[src/rtl/button_conditioner.sv]
// Button front end: per-bit 2-flop synchroniser, debounce, press pulse and
// hold-to-auto-repeat. All buttons are handled independently and in parallel.
module button_conditioner #(
  parameter int N_BTN           = 5,
  parameter int DEBOUNCE_CYCLES = 4,
  parameter int HOLD_CYCLES     = 10,
  parameter int REPEAT_CYCLES   = 3
) (
  input  logic             clk,
  input  logic             rst,
  input  logic [N_BTN-1:0] btn_raw,
  input  logic [N_BTN-1:0] repeat_en,
  output logic [N_BTN-1:0] btn_level,
  output logic [N_BTN-1:0] btn_pulse,
  output logic [N_BTN-1:0] btn_held
);

  localparam int DB_W   = $clog2(DEBOUNCE_CYCLES + 1);
  localparam int HR_MAX = (HOLD_CYCLES > REPEAT_CYCLES) ? HOLD_CYCLES : REPEAT_CYCLES;
  localparam int HR_W   = $clog2(HR_MAX + 1);

  localparam logic [DB_W-1:0] DB_LAST   = DB_W'(DEBOUNCE_CYCLES - 1);
  localparam logic [DB_W-1:0] DB_ONE    = DB_W'(1);
  localparam logic [HR_W-1:0] HOLD_LAST = HR_W'(HOLD_CYCLES - 1);
  localparam logic [HR_W-1:0] RPT_LAST  = HR_W'(REPEAT_CYCLES - 1);
  localparam logic [HR_W-1:0] HR_ONE    = HR_W'(1);

  localparam logic [1:0] ST_IDLE   = 2'd0;
  localparam logic [1:0] ST_HOLD   = 2'd1;
  localparam logic [1:0] ST_REPEAT = 2'd2;

  logic [N_BTN-1:0] sync1;
  logic [N_BTN-1:0] sync2;

  // Stage 0/1: metastability chain; only sync2 feeds the debouncer
  always_ff @(posedge clk) begin
    if (!rst) begin
      sync1 <= '0;
      sync2 <= '0;
    end else begin
      sync1 <= btn_raw;
      sync2 <= sync1;
    end
  end

  for (genvar i = 0; i < N_BTN; i++) begin : g_btn
    logic [DB_W-1:0] db_cnt;
    logic            level_q;
    logic            level_nxt;
    logic            rise;
    logic            fall;
    logic [1:0]      state;
    logic [HR_W-1:0] hold_cnt;
    logic [HR_W-1:0] rpt_cnt;
    logic            pulse_q;
    logic            held_q;

    // The FSM reacts on the same edge the debounced level changes, so the
    // press pulse lines up with the first cycle btn_level is high.
    always_comb begin
      level_nxt = level_q;
      if ((sync2[i] != level_q) && (db_cnt == DB_LAST)) begin
        level_nxt = ~level_q;
      end
    end

    assign rise = level_nxt & ~level_q;
    assign fall = ~level_nxt & level_q;

    // Stage 2: debounce counter and accepted level
    always_ff @(posedge clk) begin
      if (!rst) begin
        db_cnt  <= '0;
        level_q <= 1'b0;
      end else if (sync2[i] == level_q) begin
        db_cnt <= '0;
      end else if (db_cnt == DB_LAST) begin
        db_cnt  <= '0;
        level_q <= ~level_q;
      end else begin
        db_cnt <= db_cnt + DB_ONE;
      end
    end

    // Stage 3: press / hold / auto-repeat state machine, registered outputs
    always_ff @(posedge clk) begin
      if (!rst) begin
        state    <= ST_IDLE;
        hold_cnt <= '0;
        rpt_cnt  <= '0;
        pulse_q  <= 1'b0;
        held_q   <= 1'b0;
      end else begin
        pulse_q <= 1'b0;
        if (fall) begin
          state    <= ST_IDLE;
          hold_cnt <= '0;
          rpt_cnt  <= '0;
          held_q   <= 1'b0;
        end else begin
          case (state)
            ST_IDLE: begin
              if (rise) begin
                pulse_q  <= 1'b1;
                hold_cnt <= '0;
                state    <= ST_HOLD;
              end
            end
            ST_HOLD: begin
              if (hold_cnt == HOLD_LAST) begin
                held_q  <= 1'b1;
                pulse_q <= repeat_en[i];
                rpt_cnt <= '0;
                state   <= ST_REPEAT;
              end else begin
                hold_cnt <= hold_cnt + HR_ONE;
              end
            end
            ST_REPEAT: begin
              // Counter is frozen while repeat is disabled, so re-enabling
              // resumes at the next wrap.
              if (repeat_en[i]) begin
                if (rpt_cnt == RPT_LAST) begin
                  rpt_cnt <= '0;
                  pulse_q <= 1'b1;
                end else begin
                  rpt_cnt <= rpt_cnt + HR_ONE;
                end
              end
            end
            default: begin
              state <= ST_IDLE;
            end
          endcase
        end
      end
    end

    assign btn_level[i] = level_q;
    assign btn_pulse[i] = pulse_q;
    assign btn_held[i]  = held_q;
  end

endmodule

[config.mk]
export PLATFORM = ihp-sg13g2
export DESIGN_NAME = button_conditioner
export DESIGN_NICKNAME = d
export VERILOG_FILES = /design/src/rtl/button_conditioner.sv
export SDC_FILE = /design/constraint.sdc
export NUM_CORES = 1
export LEC_CHECK = 0
export ABC_AREA = 1
export BUFFER_PORTS_ARGS = -buffer_cell sg13g2_buf_4
export CORE_MARGIN = 20
export CORE_UTILIZATION = 55
export DETAILED_ROUTE_END_ITERATION = 10
export PLACE_DENSITY = 0.72
export SETUP_SLACK_MARGIN = 0.4
export SLEW_MARGIN = 0
export SYNTH_ARGS = -nofsm -noshare
export SYNTH_HDL_FRONTEND = slang
export SYNTH_SLANG_ARGS = --single-unit
[constraint.sdc]
create_clock -name clk -period 2.15 [get_ports clk]
set_clock_uncertainty 0.15 [all_clocks]
set_input_delay 0.43 -clock clk [delete_from_list [all_inputs] [get_ports clk]]
set_output_delay 0.43 -clock clk [all_outputs]
set_load 0.05 [all_outputs]
[ihp-sg13g2_excerpts/config.mk]
# Some lines of ihp-sg13g2/config.mk
# The design's config.mk overrides what is set with ?=.
export DONT_USE_CELLS += \
sg13g2_lgcp_1 \
sg13g2_sighold \
sg13g2_slgcp_1 \
sg13g2_dfrbp_2
export MIN_ROUTING_LAYER    ?= Metal2
export MAX_ROUTING_LAYER    ?= Metal5
[ihp-sg13g2_excerpts/tech.lef]
# Some lines of ihp-sg13g2/lef/sg13g2_tech.lef
LAYER Metal1
  TYPE ROUTING ;
  DIRECTION HORIZONTAL ;
  PITCH 0.42 ;
  WIDTH 0.16 ;
END Metal1
LAYER Metal2
  TYPE ROUTING ;
  DIRECTION VERTICAL ;
  PITCH 0.48 ;
  WIDTH 0.20 ;
END Metal2
LAYER Metal3
  TYPE ROUTING ;
  DIRECTION HORIZONTAL ;
  PITCH 0.42 ;
  WIDTH 0.20 ;
END Metal3
LAYER Metal4
  TYPE ROUTING ;
  DIRECTION VERTICAL ;
  PITCH 0.48 ;
  WIDTH 0.20 ;
END Metal4
LAYER Metal5
  TYPE ROUTING ;
  DIRECTION HORIZONTAL ;
  PITCH 0.42 ;
  WIDTH 0.20 ;
END Metal5
# Some lines of ihp-sg13g2/lef/sg13g2_stdcell.lef
SITE CoreSite
  CLASS CORE ;
  SIZE 0.48 BY 3.78 ;
END CoreSite
[ihp-sg13g2_excerpts/setRC.tcl]
# Some lines of ihp-sg13g2/setRC.tcl
# kohm/um and pF/um, for estimates until the routed wires are extracted.
set_layer_rc -layer Metal2 -resistance 2.53519E-03 -capacitance 1.69121E-04
set_layer_rc -layer Metal3 -resistance 1.54329E-03 -capacitance 1.82832E-04
set_layer_rc -layer Metal4 -resistance 6.31424E-04 -capacitance 1.66454E-04
set_layer_rc -layer Metal5 -resistance 6.84051E-04 -capacitance 8.57431E-05
set_wire_rc -signal -resistance 2.07259E-03 -capacitance 1.73072E-04
set_wire_rc -clock -resistance 2.48603E-03 -capacitance 1.44812E-04
[ihp-sg13g2_excerpts/cells.lib]
/* Excerpt of the cell library that the flow read, with its values unchanged. Cells: for some kinds
   of gate, the type with the most instances after synthesis of the first run. Some cells of the
   worst setup path after synthesis of the first run are included. Some of that path's arcs have
   their delay table, with only the index points near the path's slews and loads. Of an arc's
   conditions, only those that set its delay on the path are kept. Other cells, attributes and
   tables are omitted. */
/* ihp-sg13g2/lib/sg13g2_stdcell_typ_1p20V_25C.lib */
library (sg13g2_stdcell_typ_1p20V_25C) {
  delay_model : table_lookup;
  capacitive_load_unit (1,pf);
  leakage_power_unit : "1pW";
  time_unit : "1ns";
  voltage_unit : "1V";
  nom_temperature : 25;
  nom_voltage : 1.2;
  operating_conditions (sg13g2_stdcell_typ_1p20V_25C) {
    process : 1;
    temperature : 25;
    voltage : 1.2;
  }
  lu_table_template (TIMING_DELAY_7x7ds1) {
    variable_1 : input_net_transition;
    variable_2 : total_output_net_capacitance;
  }
  cell (sg13g2_a21oi_1) {
    area : 9.072;
    pin (Y) {
      direction : "output";
      function : "!((A1*A2)+B1)";
      timing () {
        related_pin : "B1";
        timing_sense : negative_unate;
        timing_type : combinational;
        when : "(A1 * !A2)";
        cell_rise (TIMING_DELAY_7x7ds1) {
          index_1 ("0.0186, 0.0966");
          index_2 ("0.001, 0.0234");
          values ( \
            "0.0442518, 0.177882", \
            "0.0714742, 0.213119" \
          );
        }
      }
    }
    pin (A1) {
      direction : "input";
      capacitance : 0.00301392;
    }
    pin (A2) {
      direction : "input";
      capacitance : 0.00304949;
    }
    pin (B1) {
      direction : "input";
      capacitance : 0.00287829;
    }
  }
  cell (sg13g2_buf_2) {
    area : 9.072;
    pin (X) {
      direction : "output";
      function : "A";
      timing () {
        related_pin : "A";
        timing_sense : positive_unate;
        timing_type : combinational;
        cell_rise (TIMING_DELAY_7x7ds1) {
          index_1 ("0.0966, 0.174");
          index_2 ("0.001, 0.0468");
          values ( \
            "0.0935084, 0.164723", \
            "0.117733, 0.190429" \
          );
        }
      }
    }
    pin (A) {
      direction : "input";
      capacitance : 0.00261926;
    }
  }
  cell (sg13g2_buf_8) {
    area : 23.5872;
    pin (X) {
      direction : "output";
      function : "A";
      timing () {
        related_pin : "A";
        timing_sense : positive_unate;
        timing_type : combinational;
        cell_rise (TIMING_DELAY_7x7ds1) {
          index_1 ("0.0186, 0.0966, 0.174");
          index_2 ("0.001, 0.1872");
          values ( \
            "0.0558704, 0.128711", \
            "0.0936785, 0.167695", \
            "0.118276, 0.194256" \
          );
        }
      }
    }
    pin (A) {
      direction : "input";
      capacitance : 0.00856578;
    }
  }
  cell (sg13g2_dfrbpq_1) {
    area : 48.9888;
    cell_leakage_power : 510.516;
    pin (Q) {
      direction : "output";
      function : "IQ";
    }
    pin (CLK) {
      direction : "input";
      capacitance : 0.00276968;
    }
    pin (D) {
      direction : "input";
      capacitance : 0.00141962;
    }
    pin (RESET_B) {
      direction : "input";
      capacitance : 0.00508666;
    }
    ff (IQ,IQN) {
      clear : "RESET_B'";
      clocked_on : "CLK";
      next_state : "D";
    }
  }
  cell (sg13g2_inv_1) {
    area : 5.4432;
    cell_leakage_power : 63.0032;
    pin (Y) {
      direction : "output";
      function : "!(A)";
    }
    pin (A) {
      direction : "input";
      capacitance : 0.00286745;
    }
  }
  cell (sg13g2_inv_4) {
    area : 10.8864;
    pin (Y) {
      direction : "output";
      function : "!(A)";
      timing () {
        related_pin : "A";
        timing_sense : negative_unate;
        timing_type : combinational;
        cell_fall (TIMING_DELAY_7x7ds1) {
          index_1 ("0.0186, 0.0966");
          index_2 ("0.001, 0.0936, 0.156");
          values ( \
            "0.0162646, 0.0721143, 0.106943", \
            "0.0319803, 0.117677, 0.155566" \
          );
        }
      }
    }
    pin (A) {
      direction : "input";
      capacitance : 0.0112211;
    }
  }
  cell (sg13g2_nand2_1) {
    area : 7.2576;
    cell_leakage_power : 81.2456;
    pin (Y) {
      direction : "output";
      function : "!(A*B)";
      timing () {
        related_pin : "A";
        timing_sense : negative_unate;
        timing_type : combinational;
        cell_rise (TIMING_DELAY_7x7ds1) {
          index_1 ("0.0186, 0.0966");
          index_2 ("0.001, 0.0234");
          values ( \
            "0.022718, 0.0868603", \
            "0.0437056, 0.129513" \
          );
        }
      }
    }
    pin (A) {
      direction : "input";
      capacitance : 0.00288593;
    }
    pin (B) {
      direction : "input";
      capacitance : 0.00297812;
    }
  }
  cell (sg13g2_nor2_1) {
    area : 7.2576;
    cell_leakage_power : 82.9235;
    pin (Y) {
      direction : "output";
      function : "!(A+B)";
    }
    pin (A) {
      direction : "input";
      capacitance : 0.00304068;
    }
    pin (B) {
      direction : "input";
      capacitance : 0.00291906;
    }
  }
}
The excerpt's cells in the synthesized netlist of the first run --
Instances and area:
- nand2_1 | count 110, total area 798.3 um2
- dfrbpq_1 | count 90, total area 4409.0 um2
- inv_1 | count 85, total area 462.7 um2
- nor2_1 | count 81, total area 587.9 um2
- a21oi_1 | count 51, total area 462.7 um2
- inv_4 | count 3, total area 32.7 um2
- buf_2 | count 3, total area 27.2 um2
- buf_8 | count 1, total area 23.6 um2
- types not in the excerpt (16) | count 173, total area 1636.6 um2
- all cells | count 597, total area 8440.6 um2

Cell delays on the worst setup path before layout of the first run --
No wires, ideal clock.
Start of the path: path kind input to register, arrival at the input port 0.4300 ns
Arcs:
- buf_8 | arc A to X, transitions rise to rise, input slew 0.0000 ns, fanout 8, load 0.0333 pF, arc delay 0.0594 ns, arrival at the output 0.4894 ns
- inv_4 | arc A to Y, transitions rise to fall, input slew 0.0292 ns, fanout 9, load 0.0368 pF, arc delay 0.0415 ns, arrival at the output 0.5310 ns
- a21oi_1 | arc B1 to Y, transitions fall to rise, input slew 0.0354 ns, fanout 3, load 0.0087 pF, arc delay 0.0965 ns, arrival at the output 0.6275 ns
- buf_2 | arc A to X, transitions rise to rise, input slew 0.1002 ns, fanout 10, load 0.0306 pF, arc delay 0.1406 ns, arrival at the output 0.7682 ns
- nand3_1 | arc C to Y, transitions rise to fall, input slew 0.0742 ns, fanout 1, load 0.0028 pF, arc delay 0.0870 ns, arrival at the output 0.8551 ns
- nand2_1 | arc A to Y, transitions fall to rise, input slew 0.0530 ns, fanout 1, load 0.0014 pF, arc delay 0.0333 ns, arrival at the output 0.8884 ns
At the end point: arrival time 0.8884 ns, data required time 1.8818 ns, slack 0.9934 ns

==> out/qor.yml, run 1 <==
root_buffer: "buf_4"
cts_buffers: 17
hold_buffers: 0
grt-ovfl-total: 0
cp.required_ns: 1.57
io_buffer_count: 26
hpwlAfterDp_um: 8760
min_path_type: "in2reg"
fmax_mhz: 768
cts_tree: "built"
syn_area_per_cell_um2: 14.1
ir_drop_mv: 3.65
violations: "max-fanout violations"
ys_ff_latch: 90
grt_pass1_wl_um: 19900
critPathKind: "reg2out"
die_area_um2: 26900
grt_pass1_vias: 3643
worst_r2r_startpoint: "g_btn[3].level_q"
viasPerCell: 4.98
end_kind: "output pin"
seqPwrFrac_pct: 68.5
wl_um: 11300
synth.area.top_cells: "dfrbpq_1 (52%), nand2_1 (9.5%), nor2_1 (7.0%)"
rows: 32
die_x_um: 164
outcome: "complete, but fails checks"
clk-insertion-delay-late_ns: 0.33
totalPowerFinal_mw: 3.32
rsz0062_at_grt: "no"
fin_crit_ns: 1.30
setup_viol: 0
tns_ns: 0
drive_above_1_share_pct: 11.4
grt_max_degree: 17
antenna_found_initial: 0
slew_headroom_pct: 88.5
r2r.worst_path.cells: 6
critPathBufInv: 1
hold_viol_final: 0
chipHeight_um: 164
worstPathCellList: "buf_4"
switching_power_mw: 0.459
p_sw_share_pct: 13.8
slowest_delay_ns: 0.23
synth_top_area_share_pct: 52.2
fin_nets: 727
cp_num_cells: 1
yosysMostFrequentCell: "nand2_1"
cts_resized: 0
wl_per_cell_um: 15.7
clkPwrFrac_pct: 29.4
arrival_ns: 0.72
drt_pass1_iterations: 4
yosysSeqAreaShare_pct: 52.2
ys.flop_type: "dfrbpq_1"
clkSinkCount: 90
synth_commonest_cells: "nand2_1 (110), dfrbpq_1 (90), inv_1 (85)"
crit_family: "flip-flops"
syn_inst: 597
r2r_setup_slack_ns: 0.94
yosys_warnings: 1
critPathLaunch: "g_btn[2].level_q"
slew_violations: 0
critPathCapture: "btn_level[2]"
tightest_slew_ns: 0.289
min_period_over_period_pct: 60.5
area_growth_pct: 15.5
syn_area_um2: 8440
power.internal_mw: 2.86
min_path_cells: 3
drc: 0
tapCellCount: 0
slowest_stage: "dfrbpq_1"
r2r_end: "g_btn[3].rpt_cnt[0]"
crit_fanout: 4
postCtsSetupRepairBufs: 0
power.leakage_nw: 363
synth_area_leader_cell: "dfrbpq_1"
grt_usage_pct: 6.30
drt_iter0_drc: 124
gp_congestion: 0.486
fillCellCount: 772
start_kind: "flip-flop"
core_um2: 14900
ant_nets: 0
synth_cell_type_count: 24
vias: 3581
start_util_pct: 56.6
path_clk_slew_ns: 0.03
drv_cap: 0
h-tree-depth: 4
p_per_area_nw_per_um2: 341
combPwrFrac_pct: 2.0
drv_fanout: 1
diodes: 0
ioPinCount: 27
clockBufferDepth: 2
[cell type report]
type                            count  area [um^2]  share of cell area (%)
Sequential cell                    90         4410                    45.2
Multi-Input combinational cell    394         3330                    34.2
Tie cell                           90          653                    6.70
Inverter                           92          524                    5.38
Timing Repair Buffer               30          406                    4.17
Clock buffer                       17          392                    4.02
Clock inverter                      6         32.7                   0.335
[worst reg2reg max path, stage by stage, from the launching register on]
cell,delay [ns]
dfrbpq_1,0.20
inv_1,0.07
nor2_1,0.05
a21oi_1,0.25
buf_1,0.20
inv_1,0.06
nor3_1,0.10
[cell families (layout without fill, tap and decap cells)]
| kind of cell | count (synthesis) | count (layout) | synth area share (%) |
|---|---|---|---|
| and+or+nand+nor | 307 | 307 | 29.7 |
| buffers and inverters | 112 | 145 | 8.19 |
| DFF | 90 | 90 | 52.2 |
| xor gates and xnor gates | 3 | 3 | 0.516 |
| other | 1 | 90 | 0.0860 |
| AOI/OAI and AO/OA | 84 | 84 | 9.29 |
[through the flow]
stage | worst slack [ns] | util, % | hold WS [ns] | area (um^2) | cells
after global placement | 0.681 | 62.5 | 0.0918 | 9330 | 696
after detailed placement | 0.644 | 62.5 | 0.101 | 9330 | 696
after floorplan | 0.993 | - | 0.0894 | 9090 | 686
final | 0.849 | 65.3 | 0.0972 | 9750 | 719
after global routing | 0.782 | 65.3 | 0.0616 | 9750 | 719
after CTS | 0.817 | 65.3 | 0.0801 | 9750 | 719
[state kept, by name, indices dropped and copies added (netlist names)]
| signal | flops |
|---|---|
| g_btn.db_cnt | 15 |
| g_btn.held_q | 5 |
| g_btn.hold_cnt | 20 |
| g_btn.level_q | 5 |
| g_btn.pulse_q | 5 |
| g_btn.rpt_cnt | 20 |
| g_btn.state | 10 |
| sync1 | 5 |
| sync2 | 5 |
[placed cells by master, fill, tap and decap left out]
cell type	n
nor3_1	17
nor2_2	17
and2_1	6
inv_1	91
nor2b_1	21
buf_1	4
tiehi	90
nand2b_1	6
inv_4	3
nor2_1	81
xnor2_1	3
inv_2	4
nand2_2	11
o21ai_1	29
buf_4	27
nand3_1	33
nand2_1	110
nor4_1	1
buf_8	16
nand3b_1	1
and3_1	3
a21oi_1	51
dfrbpq_1	90
a21oi_2	4
[power by group through the flow]
stage / Sequential (mW) / Combinational [mW] / Clock [mW]
after floorplan: 2.30 / 0.0459 / 0
after global placement: 2.30 / 0.0634 / 0
after detailed placement: 2.30 / 0.0650 / 0
after CTS: 2.28 / 0.0651 / 1.02
after global routing: 2.28 / 0.0777 / 1.08
final: 2.28 / 0.0669 / 0.979
[how the worst min path moves through the flow]
stage | from | endpoint | slack (ns)
global placement | sync1[2] | sync2[2] | 0.09
CTS | btn_raw[2] | sync1[2] | 0.08
finish | btn_raw[0] | sync1[0] | 0.1
global route | btn_raw[1] | sync1[1] | 0.06
floorplan | g_btn[4].db_cnt[0] | g_btn[4].db_cnt[0] | 0.09
detailed placement | sync1[2] | sync2[2] | 0.10
[routing by layer]
metal / track usage, % / up-vias / wire length (um)
Metal1: - / 2078 / -
Metal2: 16.0 / 1467 / 6290
Metal3: 9.94 / 36 / 4830
Metal4: 0 / 0 / 144
Metal5: 0 / - / 0
Note: power is estimated with default switching activity, not from simulation.
==> run 2: changes to the inputs <==
--- a/config.mk
+++ b/config.mk
@@ -8,9 +8,9 @@
 export ABC_AREA = 1
 export BUFFER_PORTS_ARGS = -buffer_cell sg13g2_buf_4
 export CORE_MARGIN = 20
-export CORE_UTILIZATION = 55
+export CORE_UTILIZATION = 54
 export DETAILED_ROUTE_END_ITERATION = 10
-export PLACE_DENSITY = 0.72
+export PLACE_DENSITY = 0.73
 export SETUP_SLACK_MARGIN = 0.4
 export SLEW_MARGIN = 0
 export SYNTH_ARGS = -nofsm -noshare
==> constraint.sdc (replaced) <==
create_clock -name clk -period 1 [get_ports clk]
set_clock_uncertainty 0.15 [all_clocks]
set_input_delay 0.2 -clock clk [delete_from_list [all_inputs] [get_ports clk]]
set_output_delay 0.2 -clock clk [all_outputs]
set_load 0.05 [all_outputs]
==> run 2 against run 1 <==
Against the previous run:
- the run ends with negative hold slack, max-fanout violations, negative setup slack unresolved
- routed wire length rose by 31%
- via count rose by 20%
- sequential share of layout area fell by 8.0 points
- register-to-register slack got worse by 1.0 ns
==> out/qor.yml, run 2 (same netlist as run 1, synthesis figures left out) <==
outcome: "complete, but fails checks"  # unchanged
violations: "negative hold slack, max-fanout violations, negative setup slack"  # was max-fanout violations
rsz0062_at_grt: "yes"  # was no
seq_area_um2: 4490  # was 4410 um^2
core_um2: 15100  # was 14900 um^2
slew_violations: 0  # unchanged
end_kind: "flip-flop"  # was output pin
io_buffer_count: 26  # unchanged
clk-insertion-delay-late_ns: 0.33  # about the same
critPathKind: "reg2reg"  # was reg2out
viasPerCell: 4.92  # was 4.98
die_x_um: 165  # was 164 um
slew_headroom_pct: 92.5  # was 88.5%
antenna_found_initial: 0  # unchanged
worstPathCellList: "buf_8 -> nor2_2 -> buf_1 -> buf_2 -> nand2_2 -> nand2_2 -> nand2_2 -> a21oi_2"  # was buf_4
fmax_mhz: 947
place_area_um2: 9980  # was 9330 um^2
wl_metal3_um: 5270  # was 4830 um
min_path_cells: 3  # unchanged
ant_nets: 0  # unchanged
design_area_um2: 12100  # was 9750 um^2
start_util_pct: 55.9  # was 56.6%
placed_cells: 742  # was 696
slowest_stage: "dfrbpq_2"  # was dfrbpq_1
r2r_end: "g_btn[2].hold_cnt[1]"  # was g_btn[3].rpt_cnt[0]
min_period_over_period_pct: 106
grt_pass1_vias: 4154  # was 3643
r2r_setup_slack_ns: -0.06  # was 0.94 ns
grt_usage_pct: 7.32  # was 6.30%
slowest_delay_ns: 0.19  # was 0.23 ns
drt_iter0_drc: 249  # was 124
cpMostUsedCell: "nand2_2"
tightest_slew_ns: 0.188  # was 0.289 ns
grt_max_degree: 17  # unchanged
drv_cap: 0  # unchanged
metal2_length_um: 9070  # was 6290 um
worst_r2r_startpoint: "g_btn[2].state[1]"  # was g_btn[3].level_q
layout_commonest_cell: "buf_1"  # was nand2_1
diodes: 0  # unchanged
cts_tree: "built"  # unchanged
area_growth_pct: 42.9  # was 15.5%
root_buffer: "buf_4"  # unchanged
clockBufferDepth: 2  # unchanged
drv_fanout: 1  # unchanged
path_clk_slew_ns: 0.04  # was 0.03 ns
drc: 0  # unchanged
clkSinkCount: 90  # unchanged
min_from: "btn_raw[0]"  # unchanged
finalWorstSetupSlack_ns: -0.0558  # was 0.849 ns
crit_fanout: 5  # was 4
cts_buffers: 17  # unchanged
whs_endpoint: "sync1[0]"  # unchanged
highest_layer: "Metal4"  # unchanged
hpwlAfterDp_um: 9120  # was 8760 um
grt-ovfl-total: 0  # unchanged
hold_viol_final: 17  # was 0
rows: 32  # unchanged
fin_crit_ns: 1.06
min_path_type: "in2reg"  # unchanged
wl_metal4_um: 462  # was 144 um
ir_drop_mv: 12.2  # was 3.65 mV
gp_congestion: 0.475  # was 0.486
h-tree-depth: 4  # unchanged
final_cell_mix: "buf_1 (119), tiehi (90), nand2_2 (74), inv_1 (62), nor2_2 (55)"  # was nand2_1 (110), inv_1 (91), dfrbpq_1 (90), tiehi (90), nor2_1 (81)
wl_um: 14800  # was 11300 um
tapCellCount: 0  # unchanged
cp.required_ns: 1.07  # was 1.57 ns
grt_pass1_wl_um: 23500  # was 19900 um
drt_pass1_iterations: 4  # unchanged
largestRegisters: "g_btn.hold_cnt: 20 flops, g_btn.rpt_cnt: 20 flops, g_btn.db_cnt: 15 flops"  # unchanged
r2r.worst_path.cells: 8  # was 6
chipHeight_um: 165  # was 164 um
p_per_area_nw_per_um2: 612  # was 341 nW/um^2
vias: 4310  # was 3581
fillCellCount: 622  # was 772
setup_viol: 26  # was 0
ioPinCount: 27  # unchanged
multiInputGateArea_um2: 3940  # was 3330 um^2
fin_cells: 876  # was 719
die_area_um2: 27200  # was 26900 um^2
hold_slack_ns: -0.142  # was 0.0972 ns
arrival_ns: 1.12  # was 0.72 ns
power.leakage_nw: 278  # was 363 nW
drive_above_1_share_pct: 39.4  # was 11.4%
start_kind: "flip-flop"  # unchanged
wl_per_cell_um: 16.9  # was 15.7 um
fin_nets: 875  # was 727
## run 2: cell count changes in the layout (fill, tap and decap cells not counted), sizes merged
cell / before / now
buf: 47 / 204
## run 2: final cells by class
| cell class | count | area share, % |
|---|---|---|
| Multi-Input combinational cell | 394 | 32.7 |
| Clock inverter | 6 | 0.271 |
| Clock buffer | 26 | 3.79 |
| Timing Repair Buffer | 178 | 15.4 |
| Tie cell | 90 | 5.41 |
| Inverter | 92 | 5.17 |
| Sequential cell | 90 | 37.2 |
## run 2: through the flow
step | utilization (%) | setup TNS, ns | setup slack (ns) | total power [mW]
floorplan | - | 0 | 0.0508 | 5.08
global placement | 66.1 | 0 | 0.00280 | 5.12
detailed placement | 66.1 | -0.0677 | -0.0201 | 5.12
CTS | 76.5 | -0.202 | -0.0430 | 7.41
global route | 79.9 | -3.54 | -0.126 | 7.60
finish | 79.9 | -0.720 | -0.0558 | 7.38
## run 2: where the power goes
part / internal, mW / switching (mW)
combinational: 0.0873 / 0.133
sequential: 4.90 / 0.00888
clock: 1.32 / 0.927
## run 2: worst max-delay path by stage
stage | to | slack, ns | startpoint
after floorplan | g_btn[0].hold_cnt[3] | 0.05 | g_btn[0].db_cnt[0]
after global placement | g_btn[2].rpt_cnt[0] | 0.003 | g_btn[2].hold_cnt[1]
after detailed placement | g_btn[2].hold_cnt[1] | -0.02 | g_btn[2].state[1]
after CTS | btn_level[0] | -0.04 | g_btn[0].level_q
after global routing | g_btn[2].hold_cnt[1] | -0.13 | g_btn[2].state[1]
final | g_btn[2].hold_cnt[1] | -0.06 | g_btn[2].state[1]
## run 2: critical path, delay by kind of cell (launching register included)
family,cells,cell delay (ns)
AND/OR/NAND/NOR,4,0.29
flip-flops,1,0.19
buffers and inverters,3,0.23
AO/OA/AOI/OAI,1,0.07
## run 2: timing repair
item,in CTS,in global routing
setup endpoints to repair,98,97
resized for setup,123,74
setup buffers,70,32
hold endpoints to repair,20,19
pin swaps,80,72
## run 2: routing by layer
layer / up-vias / global-route usage (%)
Metal1: 2378 / -
Metal2: 1837 / 20.4
Metal3: 95 / 9.95
Metal4: 0 / 0.118
Metal5: - / 0
==> run 3: changes to the inputs <==
--- a/config.mk
+++ b/config.mk
@@ -5,12 +5,11 @@
 export SDC_FILE = /design/constraint.sdc
 export NUM_CORES = 1
 export LEC_CHECK = 0
-export ABC_AREA = 1
 export BUFFER_PORTS_ARGS = -buffer_cell sg13g2_buf_4
 export CORE_MARGIN = 20
-export CORE_UTILIZATION = 54
+export CORE_UTILIZATION = 55
 export DETAILED_ROUTE_END_ITERATION = 10
-export PLACE_DENSITY = 0.73
+export PLACE_DENSITY = 0.74
 export SETUP_SLACK_MARGIN = 0.4
 export SLEW_MARGIN = 0
 export SYNTH_ARGS = -nofsm -noshare
==> run 3 against run 2 <==
Against the previous run:
- the run still ends with negative hold slack, max-fanout violations, negative setup slack unresolved
- area after synthesis grew 2.6%
- sequential power barely moved
- critical path type unchanged
- global-route usage rose by 0.17 points
- clock-buffer cell count is 1 lower
- highest routed layer unchanged
- final cell count decreased by 6.7%
- total power fell by 0.64%
- via count rose by 2.6%
==> out/qor.yml, run 3 <==
root_buffer: "buf_4"  # unchanged
violations: "negative hold slack, max-fanout violations, negative setup slack"  # unchanged
layout_commonest_cell: "buf_1"  # unchanged
synth_area_leader_cell: "dfrbpq_1"  # unchanged
min_path_cells: 2  # was 3
h-tree-depth: 4  # unchanged
min_from: "btn_raw[2]"  # was btn_raw[0]
wl_metal3_um: 5680  # was 5270 um
io_buffer_count: 26  # unchanged
p_sw_share_pct: 14.2  # was 14.5%
clockBufferDepth: 2  # unchanged
place_area_um2: 10200  # was 9980 um^2
cts_buffers: 17  # unchanged
tightest_slew_ns: 0.223  # was 0.188 ns
yosys.area_share.xor_xnor_pct: 0.838  # was 0.516%
totalPowerFinal_mw: 7.33  # was 7.38 mW
grt_pass1_vias: 4233  # was 4154
r2r_end: "g_btn[0].rpt_cnt[0]"  # was g_btn[2].hold_cnt[1]
placed_cells: 718  # was 742
slowest_delay_ns: 0.21  # was 0.19 ns
ioPinCount: 27  # unchanged
drc: 0  # unchanged
hold_viol_final: 8  # was 17
antenna_found_initial: 0  # unchanged
synthMuxAreaShare_pct: 1.26  # was 0%
wl_um: 15200  # was 14800 um
fin_cells: 817  # was 876
clk-insertion-delay-late_ns: 0.33  # about the same
die_area_um2: 27400  # was 27200 um^2
synth_top_area_share_pct: 50.9  # was 52.2%
final_cell_mix: "buf_1 (155), tiehi (90), dfrbpq_1 (50), dfrbpq_2 (40)"  # was buf_1 (119), tiehi (90), nand2_2 (74), inv_1 (62), nor2_2 (55)
yosysSeqAreaShare_pct: 50.9  # was 52.2%
slowest_stage: "nand3b_1"  # was dfrbpq_2
synth-compound-area-share_pct: 12.5  # was 9.29%
min_period_over_period_pct: 108  # was 106%
fmax_mhz: 922  # was 947 MHz
finalWorstSetupSlack_ns: -0.0841  # was -0.0558 ns
synth_cell_type_count: 35  # was 24
whs_endpoint: "sync1[2]"  # was sync1[0]
drt_iter0_drc: 203  # was 249
hpwlAfterDp_um: 10300  # was 9120 um
area_growth_pct: 38.0  # was 42.9%
gp_congestion: 0.491  # was 0.475
synth_comb_area_leader: "simple AND/OR/NAND/NOR gates"  # unchanged
clkSinkCount: 90  # unchanged
syn_area_um2: 8660  # was 8440 um^2
start_kind: "flip-flop"  # unchanged
slew_headroom_pct: 91.1  # was 92.5%
crit_fanout: 5  # unchanged
critPathKind: "reg2reg"  # unchanged
synth.area.top_cells: "dfrbpq_1 (51%), a21oi_1 (6.9%), nand2b_1 (3.7%)"  # was dfrbpq_1 (52%), nand2_1 (9.5%), nor2_1 (7.0%)
slew_violations: 0  # unchanged
setup_viol: 45  # was 26
yosysMostFrequentCell: "dfrbpq_1"  # was nand2_1
hold_slack_ns: -0.132  # was -0.142 ns
clkPwrFrac_pct: 30.5  # about the same
core_um2: 15200  # was 15100 um^2
start_util_pct: 57.2  # was 55.9%
power.internal_mw: 6.29  # was 6.31 mW
ys.flop_type: "dfrbpq_1"  # unchanged
path_clk_slew_ns: 0.04  # about the same
cpMostUsedCell: "buf_1"  # was nand2_2
design_area_um2: 12000  # was 12100 um^2
grt_max_degree: 17  # unchanged
metal2_length_um: 8800  # was 9070 um
arrival_ns: 1.14  # was 1.12 ns
worst_r2r_startpoint: "g_btn[0].state[0]"  # was g_btn[2].state[1]
tapCellCount: 0  # unchanged
crit_family: "simple AND/OR/NAND/NOR gates"  # unchanged
r2r_setup_slack_ns: -0.08  # was -0.06 ns
chipHeight_um: 165  # about the same
viasPerCell: 5.41  # was 4.92
worstPathCellList: "nand3b_1 -> buf_1 -> buf_1 -> or3_1 -> a21oi_1"  # was buf_8 -> nor2_2 -> buf_1 -> buf_2 -> nand2_2 -> nand2_2 -> nand2_2 -> a21oi_2
outcome: "complete, but fails checks"  # unchanged
ys_ff_latch: 90  # unchanged
end_kind: "flip-flop"  # unchanged
synth_commonest_cells: "dfrbpq_1 (90), a21oi_1 (66), nand2b_1 (35)"  # was nand2_1 (110), dfrbpq_1 (90), inv_1 (85)
ir_drop_mv: 14.0  # was 12.2 mV
syn_inst: 533  # was 597
switching_power_mw: 1.04  # was 1.07 mW
cts_tree: "built"  # unchanged
rows: 32  # unchanged
rsz0062_at_grt: "yes"  # unchanged
fin_crit_ns: 1.08  # was 1.06 ns
grt-ovfl-total: 0  # unchanged
die_x_um: 165  # about the same
synth_simple_gate_area_share_pct: 27.1  # was 29.7%
min_path_type: "in2reg"  # unchanged
yosys_warnings: 1  # unchanged
largestRegisters: "g_btn.hold_cnt: 20 flops, g_btn.rpt_cnt: 20 flops, g_btn.db_cnt: 15 flops"  # unchanged
p_per_area_nw_per_um2: 613  # was 612 nW/um^2
critPathBufInv: 2  # was 3
diodes: 0  # unchanged
vias: 4423  # was 4310
drv_cap: 0  # unchanged
power.leakage_nw: 286  # was 278 nW
grt_pass1_wl_um: 24200  # was 23500 um
drv_fanout: 1  # unchanged
highest_layer: "Metal4"  # unchanged
wl_per_cell_um: 18.6  # was 16.9 um
grt_usage_pct: 7.49  # was 7.32%
seqPwrFrac_pct: 66.9  # was 66.5%
combPwrFrac_pct: 2.7  # was 3.0%
cp.required_ns: 1.06  # was 1.07 ns
syn_area_per_cell_um2: 16.3  # was 14.1 um^2
wl_metal4_um: 735  # was 462 um
ant_nets: 0  # unchanged
drt_pass1_iterations: 4  # unchanged
drive_above_1_share_pct: 27.4  # was 39.4%
r2r.worst_path.cells: 5  # was 8
fin_nets: 817  # was 875
## run 3: changes by cell type in the layout (fill, tap and decap cells not counted), sizes merged, moves of 13 or more
cell,change
nand2,-88
inv,-71
nor2,-66
buf,+34
nand2b,+32
and2,+19
nand3b,+13
## run 3: cell type report
cell class	instances	area [um^2]
multi-input combinational	372	4090
fill	622	3200
tie	90	653
clock inverter	6	32.7
timing repair buffer	213	2130
sequential	90	4480
inverter	21	114
clock buffer	25	450
## run 3: cell families (layout without fill, tap and decap cells)
family                 count (synthesis)  after routing
AND/OR/NAND/NOR                      250            250
multiplexers                           6              6
other                                  1             90
XOR/XNOR                               5              5
buffers and inverters                 70            265
flip-flops                            90             90
AO/OA/AOI/OAI                        111            111
## run 3: worst max path at each step
stage	from	endpoint	slack, ns	depth (start not counted)
6_report	g_btn[0].state[0]	g_btn[0].rpt_cnt[0]	-0.08	5
5_1_grt	g_btn[0].state[0]	g_btn[0].rpt_cnt[3]	-0.15	5
4_1_cts	g_btn[3].level_q	btn_level[3]	-0.05	2
3_5_place_dp	repeat_en[0]	g_btn[0].rpt_cnt[3]	-0.07	5
3_3_place_gp	repeat_en[2]	g_btn[2].pulse_q	-0.03	5
2_1_floorplan	g_btn[0].state[1]	g_btn[0].rpt_cnt[3]	-0.06	6
## run 3: power by group through the flow
stage	registers [mW]	clock network, mW	logic (mW)
finish	4.90	2.23	0.195
global route	4.90	2.43	0.216
CTS	4.90	2.30	0.176
detailed placement	4.95	0	0.156
global placement	4.95	0	0.154
floorplan	4.95	0	0.108
## run 3: layer usage
metal | GRT usage, % | vias up
Metal2 | 20.6 | 1933
Metal1 | - | 2357
Metal3 | 10.5 | 133
Metal5 | 0 | -
Metal4 | 0 | 0
## run 3: per-stage QoR
stage / hold WS (ns) / TNS (ns) / utilization [%] / setup WS [ns]
after floorplan: 0.0989 / -0.126 / - / -0.0581
after global placement: 0.103 / -0.180 / 67.3 / -0.0314
after detailed placement: 0.103 / -0.882 / 67.3 / -0.0733
after CTS: -0.144 / -0.658 / 75.8 / -0.0510
after global routing: -0.163 / -5.39 / 78.9 / -0.147
final: -0.132 / -1.48 / 78.9 / -0.0841
## run 3: timing repair
action / CTS / global route
endpoints found under the hold margin: 13 / 15
setup buffers: 37 / 31
pin swaps: 42 / 44
resized for setup: 99 / 54
endpoints found under the setup margin: 96 / 95
